This design was run with a modified .lib file in place of the original IHP SG13G2 PDK's. Gate delays, capacitances and power were changed (see the excerpt below), so these are not the results of the original IHP SG13G2. The PDK's .lef, .gds and wire RC files are unchanged.

File: config.mk
export PLATFORM = ihp-sg13g2
export DESIGN_NAME = lion_gate_emulator
export DESIGN_NICKNAME = d
export VERILOG_FILES = /design/src/rtl/lion_pkg.sv /design/src/rtl/lion_gate_emulator_timer.sv /design/src/rtl/lion_gate_emulator.sv
export SDC_FILE = /design/constraint.sdc
export NUM_CORES = 1
export LEC_CHECK = 0
export BUFFER_PORTS_ARGS = -buffer_cell sg13g2_buf_2
export CORE_MARGIN = 20
export CORE_UTILIZATION = 37
export DETAILED_ROUTE_END_ITERATION = 8
export LIB_FILES = /design/modified/sg13g2_stdcell_typ_1p20V_25C.lib
export MAX_ROUTING_LAYER = Metal4
export PLACE_DENSITY = 0.59
export SETUP_SLACK_MARGIN = 0.5
export SLEW_MARGIN = 20
export SYNTH_ARGS = -nofsm -noshare
export SYNTH_HDL_FRONTEND = slang
export SYNTH_HIERARCHICAL = 1
export SYNTH_SLANG_ARGS = --single-unit
File: constraint.sdc
create_clock -name clk -period 2.55 [get_ports clk]
set_input_delay 0.6375 -clock clk [delete_from_list [all_inputs] [get_ports clk]]
set_output_delay 0.6375 -clock clk [all_outputs]
set_load 0.03 [all_outputs]
File: src/rtl/lion_pkg.sv
// Shared types and constants for the lion gate emulator.
// Gate values are packed as {g_one, g_two}.
package lion_pkg;

    localparam int LION_CNT_W = 4;
    localparam int TIMER_W    = 8;

    localparam logic DIR_ENTER = 1'b0;
    localparam logic DIR_EXIT  = 1'b1;

    typedef enum logic [2:0] {
        IDLE  = 3'd0,
        P1    = 3'd1,
        P2    = 3'd2,
        P3    = 3'd3,
        P4    = 3'd4,
        CHECK = 3'd5
    } state_t;

    typedef logic [1:0] gate_t;

    localparam gate_t GATES_OFF = 2'b00;

    // Enter: g_one rises first while g_two is low -> one +1 edge at P1.
    localparam gate_t ENTER_P1 = 2'b10;
    localparam gate_t ENTER_P2 = 2'b11;
    localparam gate_t ENTER_P3 = 2'b01;
    localparam gate_t ENTER_P4 = 2'b00;

    // Exit: g_one rises while g_two is high (ignored), falls with g_two low
    // at P4 -> one -1 edge.
    localparam gate_t EXIT_P1 = 2'b01;
    localparam gate_t EXIT_P2 = 2'b11;
    localparam gate_t EXIT_P3 = 2'b10;
    localparam gate_t EXIT_P4 = 2'b00;

    // Gate pattern driven while in a given state for a given direction.
    function automatic gate_t phase_gates(input logic dir, input state_t st);
        gate_t g;
        g = GATES_OFF;
        case (st)
            P1:      g = (dir == DIR_EXIT) ? EXIT_P1 : ENTER_P1;
            P2:      g = (dir == DIR_EXIT) ? EXIT_P2 : ENTER_P2;
            P3:      g = (dir == DIR_EXIT) ? EXIT_P3 : ENTER_P3;
            P4:      g = (dir == DIR_EXIT) ? EXIT_P4 : ENTER_P4;
            default: g = GATES_OFF;
        endcase
        return g;
    endfunction

    // Successor of a timed phase; P4 hands over to the CHECK cycle.
    function automatic state_t next_phase(input state_t st);
        state_t n;
        n = IDLE;
        case (st)
            P1:      n = P2;
            P2:      n = P3;
            P3:      n = P4;
            P4:      n = CHECK;
            default: n = IDLE;
        endcase
        return n;
    endfunction

endpackage

File: src/rtl/lion_gate_emulator_timer.sv
// Phase timer: loadable 8-bit down-counter. 'last' marks the final cycle of
// the current phase (count has reached zero).
module lion_phase_timer
    import lion_pkg::*;
(
    input  logic               clk,
    input  logic               reset,
    input  logic               load,
    input  logic [TIMER_W-1:0] load_value,
    input  logic               dec,
    output logic               last
);

    logic [TIMER_W-1:0] count;

    // Reload on phase entry, otherwise count down to zero and hold there.
    // NOTE: clocked state is written with <= so every register samples the
    // pre-edge values; blocking '=' here would create ordering races.
    always_ff @(posedge clk) begin
        if (reset) begin
            count <= '0;
        end else if (load) begin
            count <= load_value;
        end else if (dec && (count != '0)) begin
            count <= count - TIMER_W'(1);
        end
    end

    assign last = (count == '0);

endmodule

File: src/rtl/lion_gate_emulator.sv
// Lion gate emulator: turns enter/exit commands into timed two-gate barrier
// sequences, tracks the expected lion count and flags any disagreement with
// the counter under test.
module lion_gate_emulator
    import lion_pkg::*;
#(
    parameter int PHASE_CYCLES = 4
) (
    input  logic                  clk,
    input  logic                  reset,
    input  logic                  cmd_valid,
    input  logic                  cmd_dir,
    output logic                  cmd_ready,
    output logic                  g_one,
    output logic                  g_two,
    output logic                  busy,
    output logic                  done,
    output logic [LION_CNT_W-1:0] exp_count,
    input  logic [LION_CNT_W-1:0] obs_count,
    output logic                  mismatch
);

    // Timer counts PHASE_CYCLES-1 .. 0, so each phase spans PHASE_CYCLES cycles.
    localparam logic [TIMER_W-1:0]    PHASE_LOAD = TIMER_W'(PHASE_CYCLES - 1);
    localparam logic [LION_CNT_W-1:0] CNT_ONE    = LION_CNT_W'(1);

    state_t state;
    logic   dir;
    logic   accept;
    logic   in_phase;
    logic   timer_load;
    logic   timer_dec;
    logic   timer_last;

    assign cmd_ready = (state == IDLE);
    assign busy      = (state != IDLE);
    assign accept    = cmd_valid && cmd_ready;
    assign in_phase  = (state == P1) || (state == P2) || (state == P3) || (state == P4);

    // Timer control: reload on accept and on every P1..P3 -> next phase step.
    // NOTE: every signal gets a default first so no path leaves it unassigned
    // and no latch is inferred.
    always_comb begin
        timer_load = 1'b0;
        timer_dec  = 1'b0;
        if (accept) begin
            timer_load = 1'b1;
        end else if (in_phase) begin
            timer_dec = 1'b1;
            if (timer_last && (state != P4)) begin
                timer_load = 1'b1;
            end
        end
    end

    lion_phase_timer u_timer (
        .clk        (clk),
        .reset      (reset),
        .load       (timer_load),
        .load_value (PHASE_LOAD),
        .dec        (timer_dec),
        .last       (timer_last)
    );

    // Sequencer FSM with registered gate, done, count and error outputs.
    always_ff @(posedge clk) begin
        if (reset) begin
            state     <= IDLE;
            dir       <= DIR_ENTER;
            g_one     <= 1'b0;
            g_two     <= 1'b0;
            done      <= 1'b0;
            exp_count <= '0;
            mismatch  <= 1'b0;
        end else begin
            done <= 1'b0;
            unique case (state)
                IDLE: begin
                    if (cmd_valid) begin
                        dir            <= cmd_dir;
                        state          <= P1;
                        {g_one, g_two} <= phase_gates(cmd_dir, P1);
                    end
                end
                P1, P2, P3: begin
                    if (timer_last) begin
                        state          <= next_phase(state);
                        {g_one, g_two} <= phase_gates(dir, next_phase(state));
                    end
                end
                P4: begin
                    if (timer_last) begin
                        state          <= CHECK;
                        {g_one, g_two} <= GATES_OFF;
                        done           <= 1'b1;
                        // Count is updated on entry to CHECK; mod-16 wrap is natural.
                        exp_count      <= (dir == DIR_EXIT) ? (exp_count - CNT_ONE)
                                                            : (exp_count + CNT_ONE);
                    end
                end
                CHECK: begin
                    state <= IDLE;
                    if (obs_count != exp_count) begin
                        mismatch <= 1'b1;
                    end
                end
                default: begin
                    state          <= IDLE;
                    {g_one, g_two} <= GATES_OFF;
                end
            endcase
        end
    end

endmodule

File: ihp-sg13g2_excerpts/config.mk
# Excerpt of ihp-sg13g2/config.mk
# The design's config.mk overrides what is set with ?=.
export DONT_USE_CELLS += \
sg13g2_lgcp_1 \
sg13g2_sighold \
sg13g2_slgcp_1 \
sg13g2_dfrbp_2
export MIN_ROUTING_LAYER    ?= Metal2
export MAX_ROUTING_LAYER    ?= Metal5
File: ihp-sg13g2_excerpts/tech.lef
# Excerpt of ihp-sg13g2/lef/sg13g2_tech.lef
LAYER Metal1
  TYPE ROUTING ;
  DIRECTION HORIZONTAL ;
  PITCH 0.42 ;
  WIDTH 0.16 ;
END Metal1
LAYER Metal2
  TYPE ROUTING ;
  DIRECTION VERTICAL ;
  PITCH 0.48 ;
  WIDTH 0.20 ;
END Metal2
LAYER Metal3
  TYPE ROUTING ;
  DIRECTION HORIZONTAL ;
  PITCH 0.42 ;
  WIDTH 0.20 ;
END Metal3
LAYER Metal4
  TYPE ROUTING ;
  DIRECTION VERTICAL ;
  PITCH 0.48 ;
  WIDTH 0.20 ;
END Metal4
LAYER Metal5
  TYPE ROUTING ;
  DIRECTION HORIZONTAL ;
  PITCH 0.42 ;
  WIDTH 0.20 ;
END Metal5
# Excerpt of ihp-sg13g2/lef/sg13g2_stdcell.lef
SITE CoreSite
  CLASS CORE ;
  SIZE 0.48 BY 3.78 ;
END CoreSite
File: ihp-sg13g2_excerpts/setRC.tcl
# Excerpt of ihp-sg13g2/setRC.tcl
# Resistance in kohm and capacitance in pF, per um of wire. Final timing uses extracted values instead.
set_layer_rc -layer Metal2 -resistance 2.53519E-03 -capacitance 1.69121E-04
set_layer_rc -layer Metal3 -resistance 1.54329E-03 -capacitance 1.82832E-04
set_layer_rc -layer Metal4 -resistance 6.31424E-04 -capacitance 1.66454E-04
set_layer_rc -layer Metal5 -resistance 6.84051E-04 -capacitance 8.57431E-05
set_wire_rc -signal -resistance 2.07259E-03 -capacitance 1.73072E-04
set_wire_rc -clock -resistance 2.48603E-03 -capacitance 1.44812E-04
File: ihp-sg13g2_excerpts/modified/cells.lib
/* Modified .lib (not the original IHP SG13G2 values) */
/* Excerpt of the modified library that the flow read. Cells: for some kinds of gate, the type with
   the most total area after synthesis (run 1). It also covers part of the worst setup path after
   synthesis (run 1). Some of that path's arcs have their delay table, with only the index points
   near the path's slews and loads. Further tables are examples, with their first few index points
   only. Other cells, attributes and tables are omitted. */
/* /design/modified/sg13g2_stdcell_typ_1p20V_25C.lib (modified) */
library (sg13g2_stdcell_typ_1p20V_25C) {
  delay_model : table_lookup;
  capacitive_load_unit (1,pf);
  leakage_power_unit : "1pW";
  time_unit : "1ns";
  voltage_unit : "1V";
  input_threshold_pct_fall : 50;
  input_threshold_pct_rise : 50;
  nom_voltage : 1.2;
  output_threshold_pct_fall : 50;
  output_threshold_pct_rise : 50;
  slew_lower_threshold_pct_fall : 20;
  slew_lower_threshold_pct_rise : 20;
  slew_upper_threshold_pct_fall : 80;
  slew_upper_threshold_pct_rise : 80;
  power_lut_template (POWER_7x7ds1) {
    variable_1 : input_transition_time;
    variable_2 : total_output_net_capacitance;
  }
  lu_table_template (TIMING_DELAY_7x7ds1) {
    variable_1 : input_net_transition;
    variable_2 : total_output_net_capacitance;
  }
  power_lut_template (passive_POWER_7x1ds1) {
    variable_1 : input_transition_time;
  }
  cell (sg13g2_a21oi_1) {
    area : 9.072;
    cell_leakage_power : 148.82;
    pin (Y) {
      direction : "output";
      function : "!((A1*A2)+B1)";
      timing () {
        related_pin : "A1";
        timing_sense : negative_unate;
        timing_type : combinational;
        cell_rise (TIMING_DELAY_7x7ds1) {
          index_1 ("0.0186, 0.0966");
          index_2 ("0.001, 0.0234, 0.039");
          values ( \
            "0.0445647, 0.169768, 0.255299", \
            "0.0690154, 0.200604, 0.286538" \
          );
        }
      }
      internal_power () {
        related_pin : "B1";
        rise_power (POWER_7x7ds1) {
          index_1 ("0.0186, 0.0966, 0.174");
          index_2 ("0.001, 0.0234, 0.039");
          values ( \
            "0.00141106, 0.0016926, 0.00166662", \
            "0.00137366, 0.00153601, 0.00156623", \
            "0.00147055, 0.00148784, 0.00152528" \
          );
        }
      }
    }
    pin (A1) {
      direction : "input";
      capacitance : 0.00298378;
      rise_capacitance : 0.00295606;
      fall_capacitance : 0.0030115;
    }
    pin (A2) {
      direction : "input";
      capacitance : 0.003019;
      rise_capacitance : 0.00306486;
      fall_capacitance : 0.00297313;
    }
    pin (B1) {
      direction : "input";
      capacitance : 0.00284951;
      rise_capacitance : 0.00291931;
      fall_capacitance : 0.00277971;
    }
  }
  cell (sg13g2_and3_1) {
    area : 12.7008;
    cell_leakage_power : 146.662;
    pin (X) {
      direction : "output";
      function : "(A*B*C)";
      timing () {
        related_pin : "A";
        timing_sense : positive_unate;
        timing_type : combinational;
        cell_rise (TIMING_DELAY_7x7ds1) {
          index_1 ("0.0186, 0.0966");
          index_2 ("0.001, 0.0234");
          values ( \
            "0.103385, 0.190334", \
            "0.139955, 0.227491" \
          );
        }
      }
    }
    pin (A) {
      direction : "input";
      capacitance : 0.00233286;
      rise_capacitance : 0.00232631;
      fall_capacitance : 0.0023394;
    }
    pin (B) {
      direction : "input";
      capacitance : 0.00231326;
      rise_capacitance : 0.00235201;
      fall_capacitance : 0.00227451;
    }
    pin (C) {
      direction : "input";
      capacitance : 0.00232068;
      rise_capacitance : 0.00237048;
      fall_capacitance : 0.00227088;
    }
  }
  cell (sg13g2_buf_1) {
    area : 7.2576;
    cell_leakage_power : 179.817;
    pin (X) {
      direction : "output";
      function : "A";
    }
    pin (A) {
      direction : "input";
      capacitance : 0.00235393;
      rise_capacitance : 0.00238444;
      fall_capacitance : 0.00232341;
    }
  }
  cell (sg13g2_buf_2) {
    area : 9.072;
    pin (X) {
      direction : "output";
      function : "A";
      timing () {
        related_pin : "A";
        timing_sense : positive_unate;
        timing_type : combinational;
        cell_fall (TIMING_DELAY_7x7ds1) {
          index_1 ("0.0186, 0.0966");
          index_2 ("0.001, 0.0468, 0.078");
          values ( \
            "0.0769201, 0.154436, 0.19871", \
            "0.122634, 0.201788, 0.246169" \
          );
        }
      }
    }
    pin (A) {
      direction : "input";
      capacitance : 0.00272403;
      rise_capacitance : 0.00276952;
      fall_capacitance : 0.00267854;
    }
  }
  cell (sg13g2_dfrbpq_1) {
    area : 48.9888;
    cell_leakage_power : 898.508;
    pin (Q) {
      direction : "output";
      function : "IQ";
      timing () {
        related_pin : "CLK";
        timing_sense : non_unate;
        timing_type : rising_edge;
        cell_fall (TIMING_DELAY_7x7ds1) {
          index_1 ("0.0186, 0.0966");
          index_2 ("0.001, 0.0234");
          values ( \
            "0.151199, 0.204936", \
            "0.188056, 0.241916" \
          );
        }
      }
    }
    pin (CLK) {
      direction : "input";
      capacitance : 0.0034344;
      rise_capacitance : 0.00368199;
      fall_capacitance : 0.00314555;
      internal_power () {
        rise_power (passive_POWER_7x1ds1) {
          index_1 ("0.0186, 0.0966");
          values ( \
            "0.00961072, 0.00927463" \
          );
        }
      }
    }
    pin (D) {
      direction : "input";
      capacitance : 0.00176033;
      rise_capacitance : 0.00174782;
      fall_capacitance : 0.00177285;
    }
    pin (RESET_B) {
      direction : "input";
      capacitance : 0.00630746;
      rise_capacitance : 0.00631977;
      fall_capacitance : 0.00629719;
    }
    ff (IQ,IQN) {
      clear : "RESET_B'";
      clocked_on : "CLK";
      next_state : "D";
    }
  }
  cell (sg13g2_inv_1) {
    area : 5.4432;
    cell_leakage_power : 57.9629;
    pin (Y) {
      direction : "output";
      function : "!(A)";
      timing () {
        related_pin : "A";
        timing_sense : negative_unate;
        timing_type : combinational;
        cell_fall (TIMING_DELAY_7x7ds1) {
          index_1 ("0.3294, 0.6408");
          index_2 ("0.0234, 0.039");
          values ( \
            "0.283976, 0.363941", \
            "0.389329, 0.497678" \
          );
        }
      }
    }
    pin (A) {
      direction : "input";
      capacitance : 0.0031542;
      rise_capacitance : 0.00321112;
      fall_capacitance : 0.00309728;
    }
  }
  cell (sg13g2_mux2_1) {
    area : 18.144;
    cell_leakage_power : 455.727;
    pin (X) {
      direction : "output";
      function : "(!S*A0)+(S*A1)";
      timing () {
        related_pin : "A0";
        timing_sense : positive_unate;
        timing_type : combinational;
        cell_rise (TIMING_DELAY_7x7ds1) {
          index_1 ("0.0186, 0.0966");
          index_2 ("0.001, 0.0234, 0.039");
          values ( \
            "0.0839835, 0.159055, 0.206242", \
            "0.121735, 0.19716, 0.24445" \
          );
        }
      }
    }
    pin (A0) {
      direction : "input";
      capacitance : 0.0035313;
      rise_capacitance : 0.00358522;
      fall_capacitance : 0.00347736;
    }
    pin (A1) {
      direction : "input";
      capacitance : 0.00366345;
      rise_capacitance : 0.00371716;
      fall_capacitance : 0.00360975;
    }
    pin (S) {
      direction : "input";
      capacitance : 0.00641389;
      rise_capacitance : 0.00647267;
      fall_capacitance : 0.00635512;
    }
  }
  cell (sg13g2_nand4_1) {
    area : 10.8864;
    cell_leakage_power : 129.116;
    pin (Y) {
      direction : "output";
      function : "!(A*B*C*D)";
      timing () {
        related_pin : "A";
        timing_sense : negative_unate;
        timing_type : combinational;
        cell_rise (TIMING_DELAY_7x7ds1) {
          index_1 ("0.0186, 0.0966, 0.174");
          index_2 ("0.001, 0.0234, 0.039");
          values ( \
            "0.034068, 0.11344, 0.167486", \
            "0.0656566, 0.167498, 0.223175", \
            "0.0813395, 0.210605, 0.272492" \
          );
        }
      }
    }
    pin (A) {
      direction : "input";
      capacitance : 0.00396202;
      rise_capacitance : 0.00400541;
      fall_capacitance : 0.00391862;
    }
    pin (B) {
      direction : "input";
      capacitance : 0.00415427;
      rise_capacitance : 0.00428763;
      fall_capacitance : 0.00402089;
    }
    pin (C) {
      direction : "input";
      capacitance : 0.00418012;
      rise_capacitance : 0.00433102;
      fall_capacitance : 0.00402921;
    }
    pin (D) {
      direction : "input";
      capacitance : 0.00413909;
      rise_capacitance : 0.00430735;
      fall_capacitance : 0.00397084;
    }
  }
  cell (sg13g2_nor2_1) {
    area : 7.2576;
    cell_leakage_power : 80.4358;
    pin (Y) {
      direction : "output";
      function : "!(A+B)";
      internal_power () {
        related_pin : "B";
        rise_power (POWER_7x7ds1) {
          index_1 ("0.0186, 0.0966");
          index_2 ("0.001, 0.0234, 0.039");
          values ( \
            "0.00152439, 0.00180951, 0.00181122", \
            "0.00146746, 0.00163666, 0.0016609" \
          );
        }
      }
    }
    pin (A) {
      direction : "input";
      capacitance : 0.00352719;
      rise_capacitance : 0.00349413;
      fall_capacitance : 0.00356025;
    }
    pin (B) {
      direction : "input";
      capacitance : 0.00338611;
      rise_capacitance : 0.00347161;
      fall_capacitance : 0.00330059;
    }
  }
  cell (sg13g2_nor3_1) {
    area : 9.072;
    pin (Y) {
      direction : "output";
      function : "!(A+B+C)";
      timing () {
        related_pin : "C";
        timing_sense : negative_unate;
        timing_type : combinational;
        cell_rise (TIMING_DELAY_7x7ds1) {
          index_1 ("0.0186, 0.0966");
          index_2 ("0.039, 0.0648");
          values ( \
            "0.396442, 0.624258", \
            "0.426695, 0.655135" \
          );
        }
      }
    }
    pin (A) {
      direction : "input";
      capacitance : 0.00349274;
      rise_capacitance : 0.00344535;
      fall_capacitance : 0.00354011;
    }
    pin (B) {
      direction : "input";
      capacitance : 0.00350582;
      rise_capacitance : 0.00349467;
      fall_capacitance : 0.00351698;
    }
    pin (C) {
      direction : "input";
      capacitance : 0.00336256;
      rise_capacitance : 0.00345237;
      fall_capacitance : 0.00327275;
    }
  }
  cell (sg13g2_o21ai_1) {
    area : 9.072;
    cell_leakage_power : 192.493;
    pin (Y) {
      direction : "output";
      function : "!((A1+A2)*B1)";
      timing () {
        related_pin : "A1";
        timing_sense : negative_unate;
        timing_type : combinational;
        cell_rise (TIMING_DELAY_7x7ds1) {
          index_1 ("0.0186, 0.0966");
          index_2 ("0.001, 0.0234");
          values ( \
            "0.0782046, 0.261644", \
            "0.111558, 0.299557" \
          );
        }
      }
    }
    pin (A1) {
      direction : "input";
      capacitance : 0.00340527;
      rise_capacitance : 0.00349882;
      fall_capacitance : 0.00331171;
    }
    pin (A2) {
      direction : "input";
      capacitance : 0.00337401;
      rise_capacitance : 0.00356282;
      fall_capacitance : 0.0031852;
    }
    pin (B1) {
      direction : "input";
      capacitance : 0.00324173;
      rise_capacitance : 0.00333262;
      fall_capacitance : 0.00315084;
    }
  }
  cell (sg13g2_or3_1) {
    area : 12.7008;
    cell_leakage_power : 147.527;
    pin (X) {
      direction : "output";
      function : "(A+B+C)";
      timing () {
        related_pin : "A";
        timing_sense : positive_unate;
        timing_type : combinational;
        cell_rise (TIMING_DELAY_7x7ds1) {
          index_1 ("0.0186, 0.0966");
          index_2 ("0.001, 0.0234, 0.039");
          values ( \
            "0.065202, 0.133519, 0.177666", \
            "0.106496, 0.175212, 0.219318" \
          );
        }
      }
    }
    pin (A) {
      direction : "input";
      capacitance : 0.00254235;
      rise_capacitance : 0.00255271;
      fall_capacitance : 0.00253199;
    }
    pin (B) {
      direction : "input";
      capacitance : 0.00247708;
      rise_capacitance : 0.00251309;
      fall_capacitance : 0.00244106;
    }
    pin (C) {
      direction : "input";
      capacitance : 0.00235502;
      rise_capacitance : 0.0024494;
      fall_capacitance : 0.00226064;
    }
  }
  cell (sg13g2_tiehi) {
    area : 7.2576;
    cell_leakage_power : 71.4213;
    pin (L_HI) {
      direction : "output";
      function : "1";
    }
  }
  cell (sg13g2_xnor2_1) {
    area : 14.5152;
    cell_leakage_power : 325.261;
    pin (Y) {
      direction : "output";
      function : "!(A^B)";
      timing () {
        related_pin : "A";
        timing_sense : non_unate;
        timing_type : combinational;
        cell_rise (TIMING_DELAY_7x7ds1) {
          index_1 ("0.0186, 0.0966");
          index_2 ("0.001, 0.0234");
          values ( \
            "0.0565719, 0.193872", \
            "0.0852153, 0.227326" \
          );
        }
      }
    }
    pin (A) {
      direction : "input";
      capacitance : 0.00618397;
      rise_capacitance : 0.00622048;
      fall_capacitance : 0.00614746;
    }
    pin (B) {
      direction : "input";
      capacitance : 0.00559714;
      rise_capacitance : 0.00562057;
      fall_capacitance : 0.00557371;
    }
  }
}
(results with the modified .lib)
* Yosys cells after proc, flatten, opt, wreduce, memory -nomap -nowiden
Index checks and enable logic that the tools add are counted.
Storage, ports and cells: register bits 20, bits in latches 0, bits in writable memories 0, bits in read-only memories 0, input bits 8, output and inout bits 10, word-level logic and storage cells 75, memories kept 0
Cells by class: add/subtract/negate cells 3, $mul 0, divide/modulo/power cells 0, $lt $le $gt $ge 0, equal/unequal tests 13, shift-type cells 0, multiplexer cells 29, bitwise logic cells 2, reduce and logical (&&, ||, !) cells 19
Operators with widths (number):
- $mux 3 | 6
- $pmux 3 s3 | 2
- $eq 3x2->1 const B | 4
- $pmux 3 s4 | 1
- $mux 1 | 11
- $mux 2 | 5
- $logic_not 8->1 | 1
- $pmux 1 s4 | 2
- $reduce_bool 8->1 | 1
- $sub 8x1->8 const B | 1
- $eq 3x1->1 const B | 2
- $eq 3x3->1 const B | 2
- $ne 2x2->1 const B | 3
- $pmux 2 s3 | 1
- $reduce_and 2->1 | 3
- $add 4x1->4 const B | 1
- $mux 4 | 1
- $ne 4x4->1 | 1
- $reduce_and 4->1 | 1
- $reduce_or 2->1 | 2
- $sub 4x1->4 const B | 1
- $logic_and 1x1->1 | 3
- $logic_not 3->1 | 1
- $logic_or 1x1->1 | 3
- 6 further kinds | 7

* Depth between registers and ports, before layout
Gate-level depths: netlist (run 1).
depth in word-level cells 9, mapped depth 10, gate-level depth less buffers 9

* By module
Netlist (run 1), hierarchy kept.
By module, submodules not included:
- lion_gate_emulator | times used 1, cells each 93, area an instance 1380.6 sq um, sequential area each 587.9 sq um
- lion_phase_timer | times used 1, cells each 63, area an instance 912.6 sq um, sequential area each 391.9 sq um

* Worst setup path after synthesis (run 1)
No wires, ideal clock.
kind flip-flop to output port, from reg state[2], to out busy, arrival time 1.138 ns, data required time 1.913 ns, slack 0.774 ns, cell stages (with the launch flop) 4, path buffers 1, path through dfrbpq_1 -> buf_2 -> nor3_1 -> inv_1
Between the ends: cells in the longest elaborated chain, start to end 1
RTL lines:
- start, declared | RTL line lion_gate_emulator.sv:27 | state_t state;
- start signal, assigned | RTL line lion_gate_emulator.sv:87 | state <= next_phase(state);
- $reduce_bool 3->1 | RTL line lion_gate_emulator.sv:36 | assign busy = (state != IDLE);
- end, declared | RTL line lion_gate_emulator.sv:16 | output logic busy,
Every way passes these cells.

* Final worst setup path (run 1)
from reg u_timer.count[3], to reg u_timer.count[1]
Between the ends: cells in the longest elaborated chain, start to end 6, elaborated cells between the ends (all ways) 9, those cells by class mux (4); reduce/logical (5)
RTL lines:
- start, declared | RTL line lion_gate_emulator_timer.sv:14 | logic [TIMER_W-1:0] count;
- start signal, assigned | RTL line lion_gate_emulator_timer.sv:23 | count <= load_value;
- start signal, assigned | RTL line lion_gate_emulator_timer.sv:25 | count <= count - TIMER_W'(1);
- $logic_not 8->1 * | RTL line lion_gate_emulator_timer.sv:29 | assign last = (count == '0);
- named net timer_last | RTL line lion_gate_emulator.sv:33 | logic timer_last;
- $logic_and 1x1->1 * | RTL line lion_gate_emulator.sv:50 | if (timer_last && (state != P4)) begin
- $mux 1 * | RTL line lion_gate_emulator.sv:50
- $mux 1 * | RTL line lion_gate_emulator.sv:48 | end else if (in_phase) begin
- $mux 1 * | RTL line lion_gate_emulator.sv:46 | if (accept) begin
- named net timer_load | RTL line lion_gate_emulator.sv:31 | logic timer_load;
- $mux 2 / $reduce_bool 2->1 (equally long branches)
The timed path passes the listed nets; every way through them passes the cells marked *. A chain may end at the register's enable or synchronous reset.

* Cells and area after synthesis (run 1), for the excerpt's cell types
Cells by type:
- dfrbpq_1 | number 20, area of all instances 979.8 sq um
- nor2_1 | number 19, area of all instances 137.9 sq um
- a21oi_1 | number 10, area of all instances 90.7 sq um
- nand4_1 | number 8, area of all instances 87.1 sq um
- xnor2_1 | number 6, area of all instances 87.1 sq um
- o21ai_1 | number 9, area of all instances 81.6 sq um
- inv_1 | number 14, area of all instances 76.2 sq um
- mux2_1 | number 3, area of all instances 54.4 sq um
- and3_1 | number 2, area of all instances 25.4 sq um
- or3_1 | number 2, area of all instances 25.4 sq um
- buf_1 | number 3, area of all instances 21.8 sq um
- buf_2 | number 2, area of all instances 18.1 sq um
- nor3_1 | number 2, area of all instances 18.1 sq um
- tiehi | number 2, area of all instances 14.5 sq um
- types not in the excerpt (18) | number 54, area of all instances 574.9 sq um
- total | number 156, area of all instances 2293.2 sq um

* Slew, load and delay along the worst setup path after synthesis (run 1)
No wires, ideal clock.
Start of the path: kind flip-flop to output port, clock arrival at the launching flip-flop 0.0000 ns
Arcs:
- dfrbpq_1 | timing arc CLK to Q, edge in and out rise to fall, slew at the input 0.0000 ns, output load 0.0097 pF, arc delay 0.1632 ns, arrival at the output 0.1632 ns
- buf_2 | timing arc A to X, edge in and out fall to fall, slew at the input 0.0385 ns, output load 0.0357 pF, arc delay 0.1477 ns, arrival at the output 0.3109 ns
- nor3_1 | timing arc C to Y, edge in and out fall to rise, slew at the input 0.0835 ns, output load 0.0403 pF, arc delay 0.4332 ns, arrival at the output 0.7441 ns
- inv_1 | timing arc A to Y, edge in and out rise to fall, slew at the input 0.5325 ns, output load 0.0300 pF, arc delay 0.3944 ns, arrival at the output 1.1385 ns
At the end point: arrival time 1.1385 ns, data required time 1.9125 ns, slack 0.7740 ns

(results with the modified .lib)
==> results of run 1 <==
-- metal layers --
metal / up-vias / part of all wire [%]
Metal1: 624 / -
Metal2: 478 / 58
Metal3: 20 / 39
Metal4: 0 / 2.4
Metal5: - / 0
-- cell usage in the layout (no fill, tap or decap), types with 3 or more instances in the layout --
cell type  netlist  routed
buf_1            3       7
a21oi_1         10      10
mux2_1           3       3
nand2b_1         9       9
nand2_1          8       8
o21ai_1          9       9
nand4_1          8       8
nand3_1          4       4
tiehi            2      22
tielo            1       6
inv_1           14      13
xnor2_1          6       6
buf_2            2      18
nor2_1          19      19
xor2_1           3       3
dfrbpq_1        20      20
a221oi_1         4       4
a22oi_1          6       6
a21o_1           5       5
nor2_2           3       3
buf_4            1       5
-- power groups by stage --
stage                     logic [W]  registers [W]  clock network, W
after floorplan            0.000197       0.000473                 0
after global placement     0.000261       0.000468                 0
after detailed placement   0.000266       0.000469                 0
after CTS                  0.000269       0.000463          0.000136
after global routing       0.000304       0.000467          0.000147
final                      0.000272       0.000462          0.000129
-- state kept, by name, indices dropped and copies added (netlist names) --
name / count
u_timer/count: 8
exp_count: 4
g_one: 1
done: 1
dir: 1
mismatch: 1
state: 3
g_two: 1
-- worst max-delay path, cell delays in order (launching register included) --
cell,delay [ps]
dfrbpq_1,210
nor2_2,150
nand4_1,180
buf_1,200
nor2_1,150
o21ai_1,90
a21oi_1,280
buf_2,260
nand2_1,90
a21oi_1,80
a21o_1,80
-- metrics by stage --
stage	setup slack [ps]	total power, W	area, um^2	hold slack (ps)	util (%)
6_report	679	0.000864	2710	317	45.8
2_1_floorplan	774	0.000670	2470	320	-
3_5_place_dp	646	0.000735	2630	309	44.5
5_1_grt	484	0.000918	2710	345	45.8
4_1_cts	631	0.000867	2710	325	45.7
3_3_place_gp	733	0.000729	2630	297	44.5
-- layout make-up --
class,instances,area share (%)
flip-flops and latches,20,36.2
inverters,14,2.88
multi-input cells,113,42.9
clock buffers,5,2.68
repair buffers,25,7.90
tie cells,28,7.50
-- cells by family after synthesis --
kind of cell              share of synthesized area (%)
AOI/OAI and AO/OA                                  16.3
xor gates and xnor gates                           5.70
buffers and inverters                              5.70
DFF                                                42.7
muxes                                              2.37
other                                             0.949
and+or+nand+nor                                    26.3
-- final timing paths --
check	start	endpoint	slack [ps]	cells past startpoint
setup / recovery	u_timer/count[3]$_SDFFE_PP0P_	u_timer/count[1]$_SDFFE_PP0P_	680	10
hold / removal	g_two$_SDFFE_PP0P_	g_two$_SDFFE_PP0P_	320	2
setup reg to reg	u_timer/count[3]$_SDFFE_PP0P_	u_timer/count[1]$_SDFFE_PP0P_	680	10
hold reg to reg	g_two$_SDFFE_PP0P_	g_two$_SDFFE_PP0P_	320	2
==> out/results.ini, run 1 <==
[clock_network]
cts_made_buffers=5
cts_hold_buf=0
postCtsSetupBuffers=0
cts.sinks=20
cts_tree=done
cts_repair_resize_count=0
ctsLongestPathBuffers=2
cts.htree.levels=2
cts-root-buf=buf_4
insertion_delay_ps=250
clk_pin_slew_ps=60

[final_layout]
num-fill-cells=369
n_antenna_cell=0
area_growth_pct=18.1
multiInputGateArea_um2=1160
drive_gt1_share_pct=14.1
stdcell_count=205
regArea_um2=980
final_nets=215

[power]
p_sw_w=0.000293
power_density_nw_per_um2=319
seq_power_share_pct=53.5
internal_power_w=0.000571
combPwrFrac_pct=31.5
switching_share_pct=33.9
p_clk_share_pct=15.0
p_leak_nw=263
peakVddDrop_mv=2.43

[sta]
fin_crit_ps=1870
drv_fanout=0
rsz0062_at_grt=yes
setup_viol=0
relSlewSlack_pct=87.2
timing.fmax_mhz=535
hold_viol=0
timing.final.crit_share_pct=73.4
drv_slew=0
finalSetupTns_ps=0
clock_skew_ps=9.62
worst_pin_slew_ps=321

[worst_setup_path]
worstSetupPathType=flop to flop
path_max_fanout=8
start_kind=flop
crit_path_end_kind=flop
worstPathRequired_ps=2690
cp.arrival_ps=2010

[route]
wl_per_cell_um=19.1
first_pass_iters=4
postRouteAntennaNets=0
wl_mm=3.91
vias=1122
viasPerCell=5.47
drc=0
metal4_length_um=94
dr_wl_metal3_mm=1.53
drt-metal2-wl_mm=2.28
drt-initial-drc-count=61

[global_route]
grt_use_metal3_pct=5.76
grt_pass1_wl_mm=6.44
use_metal4_pct=0
overflow=0
gr-usage-metal2_pct=11.2
grt_usage_pct=5.68
top_usage_layer=Metal2
grt_max_degree=9
antenna_found_initial=0
first_global_vias=1153

[floorplan]
pin_count=18
rows=20
coreArea_um2=5910
fp.dieH_um=119
die_w_um=119
tap_cells=0
dieArea_um2=14100
start_util_pct=38.8

[yosys]
yosys-top-cells-count=20 x dfrbpq_1, 19 x nor2_1, 14 x inv_1
yosys.area.top_type=dfrbpq_1
ys_warn_count=4
netlist_top_cells_area=dfrbpq_1 43%, nor2_1 6.0%, a21oi_1 4.0%
synth_cell_types=32
synth_top_area_share_pct=42.7
netlist_area_um2=2290
yosysMostFrequentCell=dfrbpq_1
syn_inst=156
yosys_most_used_dff=dfrbpq_1
synth_area_per_cell_um2=14.7
ys_seq_area_share_pct=42.7
synth_seq_cells=20

[status]
status=finished, final reports clean

[placed_design]
dp_hpwl_mm=3.08
place_inst=200
gp_congestion=0.605
numPortBuffers=17

[run]
cap_violations=0

[worst_hold_path]
hold_path.class=flop to flop

(Power assumes the default switching activity.)
==> run 2: changes to the inputs <==
Settings changed: ABC_AREA set to 1, PLACE_DENSITY 0.59 to 0.58.
Clock period 2.55 ns to 1.9 ns, I/O delays scaled along.
(results with the modified .lib)
==> out/results.ini, run 2 <==
[floorplan]
rows=20
pin_count=18
fp.dieH_um=120
coreArea_um2=6020
start_util_pct=39.3
tap_cells=0
dieArea_um2=14400
die_w_um=120

[yosys]
synth_seq_cells=20
yosys-top-cells-count=39 x a21oi_1, 36 x inv_1, 20 x dfrbpq_1
synth_area_per_cell_um2=13.2
syn_inst=180
synth_top_area_share_pct=41.3
netlist_area_um2=2370
ys_warn_count=4
yosys.area.top_type=dfrbpq_1
yosysMostFrequentCell=a21oi_1
yosys_most_used_dff=dfrbpq_1
netlist_top_cells_area=dfrbpq_1 41%, a21oi_1 15%, inv_1 8.3%
ys_seq_area_share_pct=41.3
synth_cell_types=23

[worst_hold_path]
hold_path.class=flop to flop
hp-start=g_two$_SDFFE_PP0P_

[final_layout]
final_common_cell=a21oi_1
final_nets=263
n_antenna_cell=0
final_cell_mix=29 x a21oi_1, 28 x buf_1, 26 x inv_1
drive_gt1_share_pct=28.5
largest_reg_flops=8
area_growth_pct=33.8
num-fill-cells=369
reg_top3=u_timer/count x8, exp_count x4, state x3
largest_register=u_timer/count

[clock_network]
cts_hold_buf=0
cts.htree.levels=2
ctsLongestPathBuffers=2
clk_pin_slew_ps=60
cts_tree=done
insertion_delay_ps=250
cts.sinks=20
cts_made_buffers=5
cts-root-buf=buf_4

[power]
p_leak_nw=245
p_sw_w=0.000793
switching_share_pct=41.9
peakVddDrop_mv=5.51
internal_power_w=0.00110
p_clk_share_pct=10.3
combPwrFrac_pct=51.4
power_density_nw_per_um2=598
seq_power_share_pct=38.3

[sta]
hold_viol=0
worst_slack_ps=363
timing.final.crit_share_pct=80.9
worst_pin_slew_ps=325
drv_fanout=0
setup_viol=0
drv_slew=0
finalSetupTns_ps=0
clock_skew_ps=9.28
rsz0062_at_grt=yes
fin_crit_ps=1540
relSlewSlack_pct=87.0
timing.fmax_mhz=651

[worst_setup_path]
r2r-start=u_timer/count[2]$_SDFFE_PP0P_
start_kind=flop
crit_path_end_kind=flop
path_max_fanout=6
cp.arrival_ps=1670
worstPathRequired_ps=2040
startpoint=u_timer/count[2]$_SDFFE_PP0P_
worstSetupPathType=flop to flop

[global_route]
grt_pass1_wl_mm=7.07
grt_max_degree=9
antenna_found_initial=0
overflow=0
first_global_vias=1272
grt_usage_pct=6.17

[placed_design]
gp_congestion=0.567
numPortBuffers=17
dp_worst_setup_slack_ps=243
dp_hpwl_mm=3.14

[route]
wl_mm=4.39
first_pass_iters=4
drc=0
viasPerCell=4.81
wl_per_cell_um=17.2
postRouteAntennaNets=0
vias=1231
drt-initial-drc-count=96

[run]
cap_violations=0

[status]
status=finished, final reports clean

## run 2: changes by cell type in the layout (fill, tap and decap cells not counted), moves of 8 or more
cell | before | now
a21oi_2 | 1 | 12
nand2b_1 | 9 | 0
nand4_1 | 8 | 0
a21oi_1 | 10 | 29
inv_2 | 1 | 11
buf_1 | 7 | 28
inv_1 | 13 | 26
## run 2: logic make-up (layout without fill, tap and decap cells)
family	Yosys count	count (layout)	synth area share, %
simple gates	59	59	22.6
xor+xnor	13	13	7.96
buf+inv	41	92	9.88
other cells	3	28	0.919
compound gates	44	44	17.3
flops	20	20	41.3
## run 2: critical path, stage by stage, from the launching register on
cell and delay (ps):
dfrbpq_2 210, inv_4 50, nand3_1 150, nor4_2 170, nor2b_2 160, buf_1 110
buf_1 100, inv_2 50, a21oi_2 130, buf_8 150, o21ai_1 80, a21oi_1 70
## run 2: final cells by class
| cell class | instances | area, um^2 | share of cell area, % |
|---|---|---|---|
| Inverter | 38 | 232 | 7.33 |
| Clock buffer | 8 | 94.3 | 2.98 |
| Multi-Input combinational cell | 116 | 1210 | 38.3 |
| Tie cell | 28 | 203 | 6.41 |
| Timing Repair Buffer | 46 | 435 | 13.7 |
| Sequential cell | 20 | 991 | 31.3 |
## run 2: metal layers
metal	GRT usage, %	part of all wire, %	wire length [um]
Metal5	-	0	0
Metal4	0	1.1	50
Metal3	6.76	42	1830
Metal2	11.6	57	2510
## run 2: per-stage QoR
| stage | hold WS (ps) | util, % | cells | power [W] | instance area (um^2) |
|---|---|---|---|---|---|
| final | 290 | 52.6 | 256 | 0.00190 | 3170 |
| after global routing | 310 | 52.6 | 256 | 0.00204 | 3170 |
| after CTS | 320 | 49.7 | 243 | 0.00180 | 3000 |
| after detailed placement | 302 | 45.8 | 225 | 0.00149 | 2760 |
| after global placement | 297 | 45.8 | 225 | 0.00149 | 2760 |
| after floorplan | 295 | - | 205 | 0.00132 | 2580 |
## run 2: final timing paths
check                          endpoint  slack [ps]  cells past startpoint
hold reg to reg      g_two$_SDFFE_PP0P_         290                      2
hold / removal       g_two$_SDFFE_PP0P_         290                      2
setup / recovery  state[1]$_SDFFE_PP0P_         360                     11
setup reg to reg  state[1]$_SDFFE_PP0P_         360                     11
## run 2: what timing repair did
item                                    CTS  global route
resized for setup                        13            19
pin swaps                                 5             7
setup buffers                            10            13
hold endpoints to repair                  0             0
endpoints found under the setup margin   13            19
## run 2: power by group through the flow
stage / clock (W) / sequential, W / combinational, W
3_3_place_gp: 0 / 0.000735 / 0.000757
3_5_place_dp: 0 / 0.000736 / 0.000755
4_1_cts: 0.000204 / 0.000725 / 0.000871
6_report: 0.000195 / 0.000726 / 0.000975
2_1_floorplan: 0 / 0.000736 / 0.000582
5_1_grt: 0.000223 / 0.000734 / 0.00108
==> run 3: changes to the inputs <==
Settings changed: ABC_AREA 1 to 0, PLACE_DENSITY 0.58 to 0.61.
Clock period 1.9 ns to 1.35 ns, I/O delays scaled along.
(results with the modified .lib)
==> out/results.ini, run 3 (synthesized netlist as in run 1, its figures left out) <==
[status]
status=complete, but fails checks
violations=setup timing

[clock_network]
cts-root-buf=buf_4
cts.sinks=20
clk_pin_slew_ps=60
cts_tree=done
insertion_delay_ps=250
cts_hold_buf=0
ctsLongestPathBuffers=2
cts.htree.levels=2
cts_made_buffers=5

[floorplan]
tap_cells=0
start_util_pct=38.8
dieArea_um2=14100
pin_count=18
die_w_um=119
fp.dieH_um=119
coreArea_um2=5910
rows=20

[route]
wl_mm=5.04
viasPerCell=5.13
drc=0
drt-initial-drc-count=77
wl_per_cell_um=19.2
metal4_length_um=336
highest_layer=Metal4
first_pass_iters=4
dr_wl_metal3_mm=1.86
drt-metal2-wl_mm=2.84
postRouteAntennaNets=0
vias=1343

[worst_setup_path]
path_max_fanout=7
worstSetupPathType=flop to flop
start_kind=flop
startpoint=u_timer/count[4]$_SDFFE_PP0P_
r2r-start=u_timer/count[4]$_SDFFE_PP0P_
crit_path_end_kind=flop
worstPathRequired_ps=1480
cp.arrival_ps=1580

[final_layout]
largest_reg_flops=8
final_cell_mix=47 x buf_1, 22 x tiehi, 20 x buf_8
area_growth_pct=55.4
drive_gt1_share_pct=28.6
final_common_cell=buf_1
reg_top3=u_timer/count x8, exp_count x4, state x3
largest_register=u_timer/count
final_nets=269
stdcell_count=262
n_antenna_cell=0

[sta]
timing.final.crit_share_pct=107
clock_skew_ps=3.45
setup_viol=16
drv_slew=0
relSlewSlack_pct=90.0
worst_slack_ps=-101
fin_crit_ps=1450
drv_fanout=0
holdWs_ps=310
hold_viol=0
timing.fmax_mhz=689
rsz0062_at_grt=yes
worst_pin_slew_ps=252

[placed_design]
dp_worst_setup_slack_ps=-42.0
dp_hpwl_mm=3.41
numPortBuffers=17
place_inst=223
gp_congestion=0.616

[power]
power_density_nw_per_um2=556
p_leak_nw=229
peakVddDrop_mv=4.38

[worst_hold_path]
hp-start=reset
hold_path.class=input port to flop

[global_route]
antenna_found_initial=0
overflow=0
grt_pass1_wl_mm=7.83
first_global_vias=1283
grt_usage_pct=6.81
grt_max_degree=9

[run]
cap_violations=0

-- run 3: power by group --
group          switching (W)  internal, W
Clock               0.000153     0.000119
Combinational       0.000472     0.000361
Sequential         0.0000539     0.000821
-- run 3: stage by stage --
step                      TNS, ps  instance area [um^2]  total power (W)  util, %
after global placement      -30.1                  2830          0.00146     47.9
after CTS                   -4.95                  3370          0.00189     57.0
final                        -795                  3560          0.00198     60.2
after detailed placement     -129                  2830          0.00147     47.9
after floorplan             -2200                  2560          0.00130        -
after global routing        -2100                  3560          0.00210     60.2
-- run 3: routing by layer --
metal	vias up	track usage, %
Metal1	737	-
Metal2	546	13.5
Metal3	60	6.91
Metal4	0	0
Metal5	-	-
-- run 3: worst paths after layout --
path                                   end  slack (ps)  cells past startpoint
min          u_timer/count[3]$_SDFFE_PP0P_         310                      2
min reg2reg             g_one$_SDFFE_PP0P_         330                      2
max reg2reg  u_timer/count[5]$_SDFFE_PP0P_        -100                      8
max          u_timer/count[5]$_SDFFE_PP0P_        -100                      8
-- run 3: critical path: stages, from the launching register on --
cell	delay (ps)
dfrbpq_2	200
nor2_2	90
nand4_1	260
nor2_2	140
o21ai_1	100
a21oi_2	150
inv_2	120
nand4_1	90
and4_1	180
-- run 3: layout make-up --
type | count | area (um^2)
fill | 331 | 2350
sequential | 20 | 1010
timing repair buffer | 79 | 963
clock buffer | 8 | 94.3
multi-input combinational | 113 | 1210
inverter | 14 | 83.5
tie | 28 | 203
-- run 3: timing repair --
item                                   4_1_cts  5_1_grt
resized for setup                           53       19
setup endpoints to repair                   30       30
endpoints found under the hold margin        0        0
setup buffers                               18       13
pin swaps                                   11       15
